## config.mk

```make
export PLATFORM = ihp-sg13g2
export DESIGN_NAME = spmv_feeder
export DESIGN_NICKNAME = d
export VERILOG_FILES = /design/src/rtl/spmv_feeder.sv
export SDC_FILE = /design/constraint.sdc
export NUM_CORES = 2
export LEC_CHECK = 0
export BUFFER_PORTS_ARGS = -buffer_cell sg13g2_buf_2
export CAP_MARGIN = 10
export CORE_MARGIN = 20
export CORE_UTILIZATION = 55
export DETAILED_ROUTE_END_ITERATION = 16
export PLACE_DENSITY = 0.77
export RECOVER_POWER = 100
export SLEW_MARGIN = 15
export SYNTH_ARGS = -nofsm -noshare
export SYNTH_HDL_FRONTEND = slang
export SYNTH_SLANG_ARGS = --single-unit
export TNS_END_PERCENT = 50
```

## constraint.sdc

```tcl
create_clock -name i_clk -period 39.2 [get_ports i_clk]
set_input_delay 1.96 -clock i_clk [delete_from_list [all_inputs] [get_ports i_clk]]
set_output_delay 1.96 -clock i_clk [all_outputs]
set_load 0.01 [all_outputs]
```

## src/rtl/spmv_feeder.sv

```systemverilog
// spmv_feeder: sequencer that walks one SpMV_core through a full sparse matrix-vector product.
//
// Holds one 16x16 CSR matrix (values, column indices, row pointers) plus a 16-entry fp16 input
// vector, all written by the host while idle. On go it pulses the core start, streams one
// nonzero per core MUL->ADD->WRITE pass, and latches the core's 16 result registers when the
// core reports DONE.
//
// Ports:
//   i_clk, i_rst            clock, asynchronous active-high reset
//   i_wr_en/_sel/_addr/     host write: sel 0 value+column, 1 vector, 2 row pointer, 3 ignored
//   i_wr_data/_col
//   i_go                    start request (ignored while busy)
//   o_busy, o_done          run in progress / one-cycle completion pulse
//   o_overrun               sticky: nonzero index saturated at NNZ_MAX-1
//   o_result                captured core registers, row r in [16r+15:16r]
//   o_start, o_mat_value,   drive the core: start pulse, streamed value, vector element,
//   o_in_vector, o_count,   nonzero index, and row pointers (entry i in [8i+7:8i])
//   o_row_ptr
//   i_core_state            core state: 0 IDLE, 1 MUL, 2 ADD, 3 WRITE, 4 DONE
//   i_core_register         core result bus

module spmv_feeder #(
   parameter int unsigned NNZ_MAX = 64
) (
   input  logic         i_clk,
   input  logic         i_rst,
   input  logic         i_wr_en,
   input  logic [1:0]   i_wr_sel,
   input  logic [7:0]   i_wr_addr,
   input  logic [15:0]  i_wr_data,
   input  logic [3:0]   i_wr_col,
   input  logic         i_go,
   output logic         o_busy,
   output logic         o_done,
   output logic         o_overrun,
   output logic [255:0] o_result,
   output logic         o_start,
   output logic [15:0]  o_mat_value,
   output logic [15:0]  o_in_vector,
   output logic [7:0]   o_count,
   output logic [135:0] o_row_ptr,
   input  logic [2:0]   i_core_state,
   input  logic [255:0] i_core_register
);

   localparam int unsigned AW     = (NNZ_MAX > 1) ? $clog2(NNZ_MAX) : 1;
   localparam logic [7:0]  KLast  = 8'(NNZ_MAX - 1);
   localparam logic [8:0]  NnzLim = 9'(NNZ_MAX);

   localparam logic [2:0] CoreWrite = 3'd3;
   localparam logic [2:0] CoreDone  = 3'd4;

   typedef enum logic [1:0] {StIdle, StStart, StRun, StCapture} state_e;

   state_e         state_q, state_d;
   logic [7:0]     k_q, k_d;
   logic           overrun_q, overrun_d;
   logic           done_q, done_d;
   logic [255:0]   result_q, result_d;

   // Matrix and vector storage.
   logic [15:0]    val_q [NNZ_MAX];
   logic [3:0]     col_q [NNZ_MAX];
   logic [15:0]    vec_q [16];
   logic [7:0]     rp_q  [17];

   logic           wr_idle;
   logic           wr_val;
   logic           wr_vec;
   logic           wr_rp;
   logic [7:0]     nnz_eff;
   logic [AW-1:0]  k_idx;
   logic           k_in_range;

   // ---------------------------------------------------------------------------------------------
   // Host write decode: only while idle, out-of-range addresses dropped.
   // ---------------------------------------------------------------------------------------------
   always_comb begin
      wr_idle = i_wr_en && (state_q == StIdle);
      wr_val  = wr_idle && (i_wr_sel == 2'd0) && ({1'b0, i_wr_addr} < NnzLim);
      wr_vec  = wr_idle && (i_wr_sel == 2'd1) && (i_wr_addr < 8'd16);
      wr_rp   = wr_idle && (i_wr_sel == 2'd2) && (i_wr_addr < 8'd17);
   end

   always_ff @(posedge i_clk or posedge i_rst) begin
      if (i_rst) begin
         for (int i = 0; i < int'(NNZ_MAX); i++) begin
            val_q[i] <= '0;
            col_q[i] <= '0;
         end
         for (int i = 0; i < 16; i++) begin
            vec_q[i] <= '0;
         end
         for (int i = 0; i < 17; i++) begin
            rp_q[i] <= '0;
         end
      end else begin
         if (wr_val) begin
            val_q[i_wr_addr[AW-1:0]] <= i_wr_data;
            col_q[i_wr_addr[AW-1:0]] <= i_wr_col;
         end
         if (wr_vec) begin
            vec_q[i_wr_addr[3:0]] <= i_wr_data;
         end
         if (wr_rp) begin
            rp_q[i_wr_addr[4:0]] <= i_wr_data[7:0];
         end
      end
   end

   for (genvar gi = 0; gi < 17; gi++) begin : g_row_ptr
      assign o_row_ptr[8*gi +: 8] = rp_q[gi];
   end

   // A write to row_ptr[16] in the same cycle as go defines that run's nnz.
   assign nnz_eff = (wr_rp && (i_wr_addr[4:0] == 5'd16)) ? i_wr_data[7:0] : rp_q[16];

   // ---------------------------------------------------------------------------------------------
   // Sequencer
   // ---------------------------------------------------------------------------------------------
   always_ff @(posedge i_clk or posedge i_rst) begin
      if (i_rst) begin
         state_q   <= StIdle;
         k_q       <= '0;
         overrun_q <= 1'b0;
         done_q    <= 1'b0;
         result_q  <= '0;
      end else begin
         state_q   <= state_d;
         k_q       <= k_d;
         overrun_q <= overrun_d;
         done_q    <= done_d;
         result_q  <= result_d;
      end
   end

   always_comb begin
      state_d   = state_q;
      k_d       = k_q;
      overrun_d = overrun_q;
      done_d    = 1'b0;
      result_d  = result_q;

      case (state_q)
         StIdle: begin
            if (i_go) begin
               overrun_d = 1'b0;
               k_d       = '0;
               if (nnz_eff == 8'd0) begin
                  // Empty matrix: no core pass, report an all-zero result right away.
                  result_d = '0;
                  done_d   = 1'b1;
               end else begin
                  state_d = StStart;
               end
            end
         end
         StStart: begin
            state_d = StRun;
         end
         StRun: begin
            if (i_core_state == CoreWrite) begin
               // Advancing on WRITE makes the next operands valid when the core re-enters MUL.
               if (k_q == KLast) begin
                  overrun_d = 1'b1;
               end else begin
                  k_d = k_q + 8'd1;
               end
            end else if (i_core_state == CoreDone) begin
               state_d = StCapture;
            end
         end
         StCapture: begin
            result_d = i_core_register;
            done_d   = 1'b1;
            state_d  = StIdle;
         end
         default: begin
            state_d = StIdle;
         end
      endcase
   end

   // ---------------------------------------------------------------------------------------------
   // Core-facing operand stream: read straight from storage at index k, so a reload of k at the
   // WRITE edge updates all three outputs together.
   // ---------------------------------------------------------------------------------------------
   assign k_idx      = k_q[AW-1:0];
   assign k_in_range = (k_q < rp_q[16]);

   always_comb begin
      o_busy      = (state_q != StIdle);
      o_start     = (state_q == StStart);
      o_count     = k_q;
      o_mat_value = '0;
      o_in_vector = '0;
      // Indices past nnz stream zeros so extra core passes contribute nothing.
      if ((state_q != StIdle) && k_in_range) begin
         o_mat_value = val_q[k_idx];
         o_in_vector = vec_q[col_q[k_idx]];
      end
   end

   assign o_done    = done_q;
   assign o_overrun = overrun_q;
   assign o_result  = result_q;

endmodule
```

* Word level (Yosys, flattened, before mapping)
Index checks and enable logic that the tools add are counted.
** Word-level totals
- Flip-flop bits (word level) :: 1940
- Logic and storage cells :: 266
- Bits of input ports :: 293
- Output and inout bits :: 436
** Operators by class
- Bitwise logic cells :: 5
- Equality and inequality tests :: 17
- Add/sub/neg operators :: 1
- Muxes and demuxes :: 43
- Reductions and logical operators :: 22
- $lt $le $gt $ge :: 12
** Operators with widths (count)
- bitwise mux 1024 bit :: 1
- bitwise mux 256 bit :: 2
- two-way mux 256 bit :: 2
- one-hot mux 256 bit (2 select lines) :: 1
- bitwise mux 136 bit :: 1
- two-way mux 16 bit :: 8
- binary-select mux 16 bit (select 6 bit) :: 1
- demux 16 bit (select 6 bit) :: 1
- binary-select mux 16 bit (select 4 bit) :: 1
- demux 16 bit (select 4 bit) :: 1
- demux 8 bit (select 5 bit) :: 1
- two-way mux 8 bit :: 5
- binary-select mux 4 bit (select 6 bit) :: 1
- demux 4 bit (select 6 bit) :: 1
- less-than comparator 8 x 5 -> 1 bit, second input constant :: 2
- one-hot mux 8 bit (2 select lines) :: 1
- >= comparator 7 bit, second input constant :: 2
- != test 2 bit, second input constant :: 7
- NOT 6 -> 7 bit :: 2
- logical AND 1 bit :: 12
- two-way mux 4 bit :: 3
- AND reduction 4 bit :: 3
- >= comparator 5 bit, second input constant :: 2
- NOT 4 -> 5 bit :: 2
- other kinds (23) :: 37

* Depth between registers and ports, before layout
- Depth after elaboration :: 10
- Mapped depth :: 14
- Mapped depth without buffers :: 8

* Worst setup path after synthesis
No wires, ideal clock.
- Path kind :: flip-flop to output port
- Start :: register k_q[1], in the netlist o_count[1]
- End :: output port o_in_vector[10]
- Data required time :: 37.240 ns
- Setup slack :: 35.498 ns
- Arrival :: 1.742 ns
- Path buffers :: 4
- Stages on the path, launching flop included :: 13
- Cell sequence :: dfrbpq_1 > buf_8 > buf_8 > mux4_1 > mux2_1 > mux2_1 > nor2_1 > or3_1 > buf_2 > buf_4 > mux4_1 > mux4_1 > and2_1
** On the way
- Cells in the longest elaborated chain, start to end :: 9
** Ends and longest elaborated chain
- from (decl) :: line 56 : logic [7:0] k_q, k_d;
- from (signal assigned) :: line 130 : k_q <= k_d;
- NOT 6 -> 7 bit (not written as such) :: line 200 : o_in_vector = vec_q[col_q[k_idx]];
- binary-select mux 4 bit (select 6 bit) :: line 200
- two-way mux 4 bit (not written as such) (2 in a row) :: line 200
- NOT 4 -> 5 bit (not written as such) :: line 200
- binary-select mux 16 bit (select 4 bit) :: line 200
- two-way mux 16 bit (not written as such) (2 in a row) :: line 200
- two-way mux 16 bit (*) :: line 198 : if ((state_q != StIdle) && k_in_range) begin
- to (decl) :: line 39 : output logic [15:0] o_in_vector,
Every way passes the cells marked *; elsewhere a longest branch is shown, timed or not. The select of a mux whose other input is x is not followed.

* Final worst setup path
- Start :: register k_q[1], in the netlist o_count[1]
- End :: output port o_in_vector[3]
The elaborated chain is that of the path after synthesis.

==> flow_summary.toml <==
[status]
outcome = "finished with violations"
violations = "fanout limit"

[synth]
syn_area_mm2 = 0.159
ys_seq_elements = 1940
netlist-cell-type-count = 37
yosysTopAreaCell = "dfrbpq_1"
yosysWarnings = 1
yosys-top-cells-count = "dfrbpq_1 (1940), mux2_1 (1707), mux4_1 (457), nand2_1 (385), buf_1 (297)"
syn-num-nets = 6194
synth_top_area_share_pct = 59.6
syn_inst = 5901
yosysMostFrequentCell = "dfrbpq_1"
yosysSeqAreaShare_pct = 59.6
synthFlopType = "dfrbpq_1"
postSynthAreaPerCell_um2 = 27.0
synth_area_leaders = "dfrbpq_1 (60%), mux2_1 (19%), mux4_1 (11%)"

[sta]
worst_slew_pin_slew_ns = 1.16
drv_fanout = 1
timing.final.crit_period_ns = 7.13
max_freq_ghz = 0.140
setup_violations = 0
holdWs_ns = 0.295
slew_viol_final = 0
tns_ns = 0
slew_headroom_pct = 53.8
rsz0062_at_grt = "false"
hold_viol = 0
fin_skew_ns = 0.0114
post-route-period-util_pct = 18.2

[clocking]
htreeDepth = 6
root_buffer = "buf_16"
cts_sinks = 1940
insertion_delay_ns = 0.45
cts_tree = "built"
cts_resized = 0
numCtsBuffers = 324
clk_pin_slew_ns = 0.02
cts_setup_buffers = 0
clockBufferDepth = 4
holdBufCountCts = 0

[floorplan]
coreArea_mm2 = 0.287
die_h_um = 579
die_area_mm2 = 0.335
initial_core_util_pct = 55.6
tapCellCount = 0
fp.dieW_um = 579
io_pins = 729
fp-row-count = 141

[grt]
grt_max_degree = 17
grtUsageTotal_pct = 12.9
overflow = 0
antenna_found_initial = 2
grt_pass1_vias = 58300
grt_first_pass_wirelength_um = 500000

[routing]
ant_nets = 0
detail_route.first_pass.iterations = 5
vias = 54600
drt-wirelength-per-cell_um = 47.3
drc = 0
totalWireLength_um = 349000
viasPerCell = 7.39
drtIter0Drc = 3174

[place]
place_area_mm2 = 0.167
port-buffer-count = 728
gp_congestion = 0.617
dp_hpwl_um = 266000

[setup_path]
crit_type = "register to output pin"
cp.required_ns = 37.24
setup.worst_path.start_class = "register"
cp.arrival_ns = 5.17
cp-end-kind = "output pin"
crit_chain = "buf_1 > buf_1 > buf_1 > buf_1 > buf_1 > mux4_1 > nor4_1 > nor4_1 > o21ai_1 > or3_1 > buf_1 > buf_1 > buf_1 > buf_1 > buf_1 > mux4_1 > a22oi_1 > a21oi_1 > buf_1"
cp_common_cell = "buf_1"
rrSetupSlack_ns = 34.73
crit_fanout = 8
max_stage_delay_ns = 0.40
cp_slowest_cell = "buf_1"

[finish]
drive_above_1_share_pct = 8.56
fin_nets = 7662
syn2layout_area_growth_pct = 13.6
design_area_mm2 = 0.181

[power]
p_leak_nw = 8080
peakVddDrop_v = 0.000944
p_per_area_mw_per_mm2 = 30.9
fin_total_pwr_mw = 5.60

[run]
max_cap_viol_count = 0

[worst_hold_path]
hp-class = "register to register"
-- metrics by stage --
step                      setup slack [ns]  std cells  util [%]
final                                32.07       7383      63.2
after global routing                 31.72       7382      63.2
after CTS                            32.03       7382      63.5
after detailed placement             32.62       7043      58.1
after global placement               32.72       7043      58.1
after floorplan                       4.60       5901         -
-- power breakdown --
part	total, mW	switching [mW]	internal [mW]
Clock	1.87	0.613	1.25
Sequential	2.92	0.0462	2.88
Combinational	0.807	0.377	0.429
-- path summary, 6_finish.rpt --
kind                               start             end  cells after the start
max in group asynchronous          i_rst      val_q[229]                     12
min in group asynchronous          i_rst   o_row_ptr[62]                      3
setup / recovery              o_count[1]  o_in_vector[3]                     19
hold reg to reg            o_result[220]   o_result[220]                      2
setup reg to reg              state_q[1]   o_result[222]                     15
hold / removal             o_result[220]   o_result[220]                      2
-- per-layer routing --
metal   GRT usage [%]  up-vias  routed length (um)
Metal3           22.4     1222              168000
Metal2           29.3    27300              170000
Metal5              0        -                 231
Metal4          0.447       32               10500
Metal1              -    26000                   -
-- logic make-up (layout without fill, tap and decap cells) --
kind of cell,count (synthesis),in the layout,share of synthesized area (%)
xor gates and xnor gates,7,7,0.0637
other,0,1,0
buffers and inverters,883,2364,5.21
muxes,2165,2165,30.3
AOI/OAI and AO/OA,336,336,1.95
DFF,1940,1940,59.6
and+or+nand+nor,570,570,2.83
-- registers in the layout, summed over array words and instances (netlist names) --
register and cells:
col_q 256, o_count 8, o_done 1, o_overrun 1
o_result 256, o_row_ptr 136, state_q 2, val_q 1024
vec_q 256
-- worst max-delay path, delay by kind of cell (launching register included) --
kind,cells,cell delay (ns)
compound gates,3,0.32
simple gates,3,0.49
buf+inv,11,3.17
flops,1,0.22
mux,2,0.52
-- cell type report --
| type | instances | area [um^2] |
|---|---|---|
| inverter | 280 | 1530 |
| sequential | 1940 | 95000 |
| multi-input combinational | 3078 | 56100 |
| clock inverter | 1 | 5.44 |
| fill | 12300 | 106000 |
| clock buffer | 338 | 15300 |
| timing repair buffer | 1745 | 13200 |
| antenna | 1 | 5.44 |
-- placed cells by master (no fill, tap or decap), types with 15 or more instances in the layout --
cell	instances
nor2b_1	15
buf_2	291
and2_1	22
mux2_1	1707
buf_1	1454
o21ai_1	272
nand2b_1	18
nand2_1	385
nor4_1	18
a21oi_1	32
a22oi_1	28
nor3_1	38
mux4_1	457
nor2_1	43
dfrbpq_1	1940
buf_16	337
inv_1	279
Power figures use the tool's default switching activity.
